### src/rtl/div_unit_pkg.sv
// Shared types and constants for the multi-cycle integer divider.
// State encodings, handshake levels and the operand magnitude helper.
package div_unit_pkg;

    typedef enum logic [1:0] {
        DIV_FREE    = 2'b00,
        DIV_BY_ZERO = 2'b01,
        DIV_ON      = 2'b10,
        DIV_END     = 2'b11
    } div_state_e;

    localparam logic DIV_RESULT_READY     = 1'b1;
    localparam logic DIV_RESULT_NOT_READY = 1'b0;
    localparam logic DIV_START            = 1'b1;
    localparam logic DIV_STOP             = 1'b0;

    localparam logic [5:0] DIV_ITERS = 6'd32;

    // Magnitude of a signed operand; unsigned operands pass through.
    function automatic logic [31:0] div_abs(input logic       is_signed,
                                            input logic [31:0] v);
        return (is_signed && v[31]) ? (~v + 32'd1) : v;
    endfunction

endpackage

### src/rtl/div_unit.sv
// Multi-cycle 32-bit restoring divider for DIV/DIVU.
// Returns {remainder, quotient} after 32 iterations plus a sign fix-up.
module div_unit
    import div_unit_pkg::*;
(
    input  logic        clk,
    input  logic        rst,
    input  logic        signed_i,
    input  logic [31:0] dividend_i,
    input  logic [31:0] divider_i,
    input  logic        start_i,
    input  logic        annul_i,
    output logic [63:0] result_o,
    output logic        success_o
);

    div_state_e  state_q;
    logic [5:0]  cnt_q;
    logic [64:0] w_q;
    logic [31:0] divisor_q;
    logic        signed_q;
    logic        dsign_q;
    logic        vsign_q;
    logic [63:0] result_q;
    logic        success_q;

    logic [32:0] diff_d;
    logic [64:0] w_d;
    logic [31:0] quot_d;
    logic [31:0] rem_d;
    logic        abort_d;

    // One subtract/shift step and the final sign correction.
    always_comb begin
        diff_d  = {1'b0, w_q[63:32]} - {1'b0, divisor_q};
        w_d     = diff_d[32] ? {w_q[63:0], 1'b0}
                             : {diff_d[31:0], w_q[31:0], 1'b1};
        quot_d  = (signed_q && (dsign_q ^ vsign_q))
                ? (~w_q[31:0] + 32'd1) : w_q[31:0];
        rem_d   = (signed_q && dsign_q)
                ? (~w_q[64:33] + 32'd1) : w_q[64:33];
        abort_d = annul_i || (start_i == DIV_STOP);
    end

    // Sequencer: accept, iterate, fix up, hold result until start drops.
    always_ff @(posedge clk) begin
        if (rst) begin
            state_q   <= DIV_FREE;
            cnt_q     <= 6'd0;
            w_q       <= 65'd0;
            divisor_q <= 32'd0;
            signed_q  <= 1'b0;
            dsign_q   <= 1'b0;
            vsign_q   <= 1'b0;
            result_q  <= 64'd0;
            success_q <= DIV_RESULT_NOT_READY;
        end else begin
            unique case (state_q)
                DIV_FREE: begin
                    if (start_i == DIV_START && !annul_i) begin
                        if (divider_i == 32'd0) begin
                            state_q <= DIV_BY_ZERO;
                        end else begin
                            state_q   <= DIV_ON;
                            cnt_q     <= 6'd0;
                            signed_q  <= signed_i;
                            dsign_q   <= dividend_i[31];
                            vsign_q   <= divider_i[31];
                            divisor_q <= div_abs(signed_i, divider_i);
                            // Dividend sits one bit up so the first
                            // compare already sees its MSB.
                            w_q <= {32'd0,
                                    div_abs(signed_i, dividend_i),
                                    1'b0};
                        end
                    end
                end
                DIV_BY_ZERO: begin
                    result_q <= 64'd0;
                    if (abort_d) begin
                        state_q   <= DIV_FREE;
                        success_q <= DIV_RESULT_NOT_READY;
                    end else begin
                        state_q   <= DIV_END;
                        success_q <= DIV_RESULT_READY;
                    end
                end
                DIV_ON: begin
                    if (abort_d) begin
                        state_q   <= DIV_FREE;
                        result_q  <= 64'd0;
                        success_q <= DIV_RESULT_NOT_READY;
                    end else if (cnt_q < DIV_ITERS) begin
                        w_q   <= w_d;
                        cnt_q <= cnt_q + 6'd1;
                    end else begin
                        result_q  <= {rem_d, quot_d};
                        success_q <= DIV_RESULT_READY;
                        state_q   <= DIV_END;
                    end
                end
                DIV_END: begin
                    if (abort_d) begin
                        state_q   <= DIV_FREE;
                        result_q  <= 64'd0;
                        success_q <= DIV_RESULT_NOT_READY;
                    end
                end
                default: begin
                    state_q <= DIV_FREE;
                end
            endcase
        end
    end

    assign result_o  = result_q;
    assign success_o = success_q;

endmodule

### config.mk
export PLATFORM = ihp-sg13g2
export DESIGN_NAME = div_unit
export DESIGN_NICKNAME = d
export VERILOG_FILES = /design/src/rtl/div_unit_pkg.sv /design/src/rtl/div_unit.sv
export SDC_FILE = /design/constraint.sdc
export NUM_CORES = 1
export LEC_CHECK = 0
export BUFFER_PORTS_ARGS = -buffer_cell sg13g2_buf_2
export CAP_MARGIN = 20
export CORE_AREA = 25 25 261 264
export DETAILED_ROUTE_END_ITERATION = 10
export DIE_AREA = 0 0 286 289
export MAX_ROUTING_LAYER = Metal4
export PLACE_DENSITY = 0.69
export SLEW_MARGIN = 20
export SYNTH_ARGS = -nofsm -noshare
export SYNTH_HDL_FRONTEND = slang
export SYNTH_SLANG_ARGS = --single-unit
export TNS_END_PERCENT = 50
### constraint.sdc
create_clock -name clk -period 5.7 [get_ports clk]
set_input_delay 0.285 -clock clk [delete_from_list [all_inputs] [get_ports clk]]
set_output_delay 0.285 -clock clk [all_outputs]
set_load 0.05 [all_outputs]
==> impl_metrics.tcl, run 1 <==
set metrics [dict create \
    cp.required_ns 5.93 \
    worstMarginPinSlew_ns 0.7156 \
    htreeDepth 5 \
    yosys_warnings 1 \
    netlist_top_cells_count "nor2_1 (235), dfrbpq_1 (173), nand2_1 (153)" \
    drtPass1Iterations 5 \
    root_buffer "buf_8" \
    period_share_pct 59.02 \
    antenna_cells 0 \
    tapCellCount 0 \
    power.total_w 0.003279 \
    cp-end-kind "register" \
    gp_congestion 0.6509 \
    ios 134 \
    cts_setup_buffers 0 \
    synth_ff_type "dfrbpq_1" \
    start_kind "register" \
    hold_ws_ns 0.1111 \
    postSynthCellCount 1568 \
    worst_path_max_delay_cell "nor3_1" \
    final_nets 1966 \
    rr_worst_depth 15 \
    hold_depth 3 \
    yosysUniqueCellTypes 37 \
    layout-drive-gt1-share_pct 12.16 \
    synthTopCellsByArea "dfrbpq_1 (38%), nor2_1 (7.7%), xnor2_1 (7.6%)" \
    power.density_mw_per_mm2 128.6 \
    cts_made_buffers 49 \
    holdBufCountCts 0 \
    synth_top_area_share_pct 38.40 \
    clk_pin_slew_ns 0.03 \
    cp_cell_sequence "nor2b_1 -> o21ai_1 -> and2_1 -> nand3_1 -> a221oi_1 -> a221oi_1 -> o21ai_1 -> a221oi_1 -> nor3_1 -> buf_1 -> buf_1 -> buf_1 -> nor2_1 -> xnor2_1 -> o21ai_1" \
    yosysTopAreaCell "dfrbpq_1" \
    slew_headroom_pct 71.46 \
    antenna_found_initial 0 \
    fin_crit_ns 3.364 \
    dr.first_iter.drc_count 655 \
    synth_area_mm2 0.02207 \
    clock.fmax_mhz 297.3 \
    setup_viol 0 \
    max_stage_delay_ns 0.47 \
    post-route-util_pct 46.24 \
    power_leakage_nw 1966 \
    finalHoldViolCount 0 \
    num_rows 62 \
    whs_endpoint "dsign_q" \
    core-area_mm2 0.05512 \
    fin_tns_setup_ns 0 \
    status "finished, violations left" \
    r2r_slack_ns 2.34 \
    overflow 0 \
    route.metal4.wl_mm 1.829 \
    rr_endpoint "w_q[41]" \
    worstHoldStart "dividend_i[31]" \
    hp-class "in2reg" \
    die_y_um 289 \
    critPathMaxFanout 8 \
    synth-seq-cells 173 \
    yosysSeqAreaShare_pct 38.40 \
    clock-sinks 173 \
    wl_per_cell_um 25.54 \
    synth_most_common_cell "nor2_1" \
    max-vdd-ir-drop_mv 1.615 \
    drc 0 \
    floorplan.initialDensity_pct 40.04 \
    ant_nets 0 \
    worstPathArrival_ns 3.59 \
    viasPerCell 5.873 \
    rsz0062_at_grt "no" \
    wl_mm 48.73 \
    violations "max-fanout violations" \
    floorplan.die_area_mm2 0.08265 \
    clk_latency_ns 0.38 \
    maxCapViolations 0 \
    cts_buffer_depth 3 \
    cts_resized 0 \
    drv_fanout 1 \
    drt-metal2-wl_mm 26.61 \
    syn_avg_cell_area_um2 14.08 \
    vias 11210 \
    wl_metal3_mm 20.29 \
    grt_first_pass_wirelength_mm 74.97 \
    dp_hpwl_mm 39.37 \
    drv_slew 0 \
    grt_max_degree 17 \
    path_class "reg2reg" \
    fill_cells 3366 \
    dieWidth_um 286 \
    cts_tree "done" \
    finalClockSkew_ns 0.01239 \
    timing.rr.start "w_q[42]" \
    syn2layout_area_growth_pct 15.50 \
    port_buffers 133 \
    grt_pass1_vias 10940 \
    grt_usage_pct 10.56 \
]
-- layout by cell type (no fill, tap or decap), types with 66 or more instances in the layout --
cell type / n
xor2_1: 73
xnor2_1: 115
a21oi_1: 146
buf_1: 105
inv_1: 66
dfrbpq_1: 173
nor2_1: 235
nand2_1: 153
tiehi: 173
o21ai_1: 119
buf_2: 133
-- per-stage QoR --
| step | setup WS, ns | cells | area [um2] |
|---|---|---|---|
| floorplan | 3.269 | 1740 | 23320 |
| global placement | 2.199 | 1846 | 23920 |
| detailed placement | 2.114 | 1846 | 23920 |
| CTS | 2.340 | 1908 | 25490 |
| global route | 2.036 | 1908 | 25490 |
| finish | 2.336 | 1908 | 25490 |
-- layout make-up --
type | count | area [um2] | area share [%]
Clock buffer | 49 | 1504 | 5.901
Clock inverter | 13 | 70.76 | 0.2776
Inverter | 53 | 288.5 | 1.132
Multi-Input combinational cell | 1209 | 11930 | 46.79
Sequential cell | 173 | 8475 | 33.25
Tie cell | 173 | 1256 | 4.926
Timing Repair Buffer | 238 | 1969 | 7.723
-- logic make-up after synthesis --
| kind of cell | Yosys count | share of synthesized area, % |
|---|---|---|
| multiplexers | 2 | 0.1727 |
| AO/OA/AOI/OAI | 347 | 15.25 |
| XOR/XNOR | 188 | 12.37 |
| AND/OR/NAND/NOR | 672 | 26.25 |
| other | 1 | 0.03289 |
| flip-flops | 173 | 38.40 |
| buffers and inverters | 185 | 7.523 |
-- state kept, by name, summed over array words and instances (netlist names) --
| name | cells |
|---|---|
| state_q | 2 |
| divisor_q | 32 |
| signed_q | 1 |
| vsign_q | 1 |
| dsign_q | 1 |
| cnt_q | 6 |
| w_q | 65 |
| success_o | 1 |
| result_o | 64 |
-- worst max-delay path by stage --
stage                       from  slack [ns]  cells past startpoint  endpoint
detailed placement  divider_i[0]        2.11                     16   w_q[54]
finish                   w_q[42]        2.34                     15   w_q[41]
global placement    divider_i[0]        2.20                     16   w_q[54]
global route             w_q[42]        2.04                     15   w_q[40]
CTS                      w_q[42]        2.34                     15   w_q[41]
floorplan           divider_i[0]        3.27                     17   w_q[55]
-- power by group --
part	total, W	switching [W]	internal, W
logic	0.000321	0.000194	0.000127
registers	0.00170	0.0000235	0.00168
clock network	0.00126	0.000417	0.000840
-- layer usage --
layer,vias up,share of wire (%),global-route usage [%]
Metal1,5840,-,-
Metal2,5074,55,19.74
Metal3,291,42,11.61
Metal4,0,3.8,0.06645
Metal5,-,0,-
-- critical path, delay by kind of cell, from the launching register on --
kind	cells	cell delay, ns
flops	1	0.27
xor+xnor	1	0.10
simple gates	5	0.94
buf+inv	3	0.70
compound gates	6	1.21
Power figures use the tool's default switching activity.
==> run 2, diff against run 1 <==
==> constraint.sdc (replaced) <==
create_clock -name clk -period 3.4 [get_ports clk]
set_input_delay 0.17 -clock clk [delete_from_list [all_inputs] [get_ports clk]]
set_output_delay 0.17 -clock clk [all_outputs]
set_load 0.05 [all_outputs]
==> run 2 against run 1 <==
  * The run still ends with max-fanout violations unresolved
  * Worst setup slack worse by 1.7 ns
  * Die area unchanged
  * Maximum frequency increased by 20%
  * Final cell count is 0.63% higher
  * Wire length grew 1.5%
  * Sequential share of layout area fell by 0.14 points
  * First-iteration DRC count grew 25%
  * Global-route usage rose by 0.085 points
  * Clock skew decreased by 0.0010 ns
  * Total power up 68%
  * Combinational power increased by 69%
  * Sequential power rose by 68%
==> impl_metrics.tcl, run 2 (same netlist as run 1, synthesis figures left out) <==
set metrics [dict create \
    antenna_cells 0 \
    layout_commonest_cell "nor2_1" \
    core-area_mm2 0.05512 \
    hp-class "in2reg" \
    grt_max_degree 17 \
    dpl_worst_slack_ns 0.4784 \
    layout_common_cells "nor2_1 (235), dfrbpq_1 (173), tiehi (173)" \
    violations "max-fanout violations" \
    cp.required_ns 3.65 \
    port_buffers 133 \
    power.density_mw_per_mm2 215.1 \
    route.metal4.wl_mm 1.949 \
    post-route-util_pct 46.45 \
    critPathMaxFanout 6 \
    grt_first_pass_wirelength_mm 75.67 \
    fin_tns_setup_ns 0 \
    rsz0062_at_grt "no" \
    final_nets 1978 \
    dp.cells 1856 \
    dr.first_iter.drc_count 818 \
    largest_register_ffs 65 \
    worstMarginPinSlew_ns 0.4085 \
    gp_congestion 0.6705 \
    viasPerCell 5.887 \
    setup_viol 0 \
    finalWorstSetupSlack_ns 0.5925 \
    htreeDepth 5 \
    status "finished, violations left" \
    clk_pin_slew_ns 0.03 \
    clock-sinks 173 \
    finalHoldViolCount 0 \
    fill_cells 3425 \
    wl_mm 49.44 \
    clock.fmax_mhz 356.2 \
    drc 0 \
    max_stage_delay_ns 0.27 \
    root_buffer "buf_8" \
    drv_slew 0 \
    ant_nets 0 \
    dieWidth_um 286 \
    syn2layout_area_growth_pct 16.00 \
    grt_pass1_vias 11140 \
    fin_crit_ns 2.807 \
    largest_register "w_q" \
    layout.cells.non_filler 1920 \
    worstPathArrival_ns 3.06 \
    floorplan.initialDensity_pct 40.04 \
    antenna_found_initial 0 \
    cts_made_buffers 49 \
    finalClockSkew_ns 0.01138 \
    critPathBufInv 1 \
    drtPass1Iterations 5 \
    ios 134 \
    period_share_pct 82.57 \
    cp-end-kind "register" \
    worst_path_max_delay_cell "nand4_1" \
    num_rows 62 \
    clk_latency_ns 0.38 \
    path_class "reg2reg" \
    vias 11300 \
    cts_setup_buffers 0 \
    wl_per_cell_um 25.75 \
    hold_ws_ns 0.03682 \
    drv_fanout 1 \
    start_kind "register" \
    drt-metal2-wl_mm 27.13 \
    tapCellCount 0 \
    maxCapViolations 0 \
    dp_hpwl_mm 39.68 \
    layout-drive-gt1-share_pct 12.24 \
    cts_buffer_depth 3 \
    overflow 0 \
    cts_tree "done" \
    cp_cell_sequence "buf_1 -> nor4_2 -> nand4_1 -> nor4_2 -> nand3_1 -> nand3b_1 -> nor3_2 -> nand2_2 -> or3_1 -> nor3_2 -> and3_1 -> nand2b_1 -> o21ai_1 -> xor2_1 -> o21ai_1" \
    max-vdd-ir-drop_mv 5.654 \
    grt_usage_pct 10.64 \
    slew_headroom_pct 83.71 \
    power_leakage_nw 1948 \
    floorplan.die_area_mm2 0.08265 \
    wl_metal3_mm 20.36 \
    cp_top_family "simple AND/OR/NAND/NOR gates" \
    die_y_um 289 \
]
-- run 2: cell types whose count changed in the layout (fill, tap and decap cells not counted), sizes merged --
cell and delta:
buf +10, dlygate4sd3 +2
-- run 2: stage by stage --
step | area, um2 | total power (W)
after floorplan | 23320 | 0.003272
after global placement | 23990 | 0.003394
after detailed placement | 23990 | 0.003403
after CTS | 25600 | 0.005521
after global routing | 25600 | 0.005685
final | 25600 | 0.005506
-- run 2: repair_timing --
item,in CTS,in global routing
resized for setup,0,0
endpoints found under the hold margin,2,0
hold buffers,2,0
-- run 2: path summary, 6_finish.rpt --
check,startpoint,end,slack [ns],cells after the start
max,w_q[33],result_o[63],0.59,15
min,divider_i[0],divisor_q[0],0.04,3
max reg2reg,w_q[33],result_o[63],0.59,15
min reg2reg,result_o[56],result_o[56],0.28,2
-- run 2: final cells by class --
type	count	area, um2	share of cell area [%]
Sequential cell	173	8475	33.10
Inverter	53	288.5	1.127
Tie cell	173	1256	4.904
Multi-Input combinational cell	1209	11930	46.59
Clock buffer	49	1504	5.875
Clock inverter	13	70.76	0.2764
Timing Repair Buffer	250	2079	8.122
-- run 2: layer usage --
metal   vias to the layer above  global-route usage [%]  part of all wire [%]
Metal1                     5874                       -                     -
Metal2                     5111                   19.88                    55
Metal3                      318                   11.63                    41
Metal4                        0                  0.1789                   3.9
Metal5                        -                       -                     0
-- run 2: worst register-to-register path, stage by stage (launching register included) --
cell and delay, ns:
dfrbpq_1 0.22, buf_1 0.17, nor4_2 0.25, nand4_1 0.27
nor4_2 0.24, nand3_1 0.18, nand3b_1 0.20, nor3_2 0.15
nand2_2 0.10, or3_1 0.21, nor3_2 0.14, and3_1 0.17
nand2b_1 0.08, o21ai_1 0.11, xor2_1 0.13, o21ai_1 0.07
-- run 2: power breakdown --
group          switching (W)  internal [W]  total [W]
sequential         0.0000389       0.00281    0.00285
clock               0.000704       0.00141    0.00211
combinational       0.000327      0.000217   0.000544
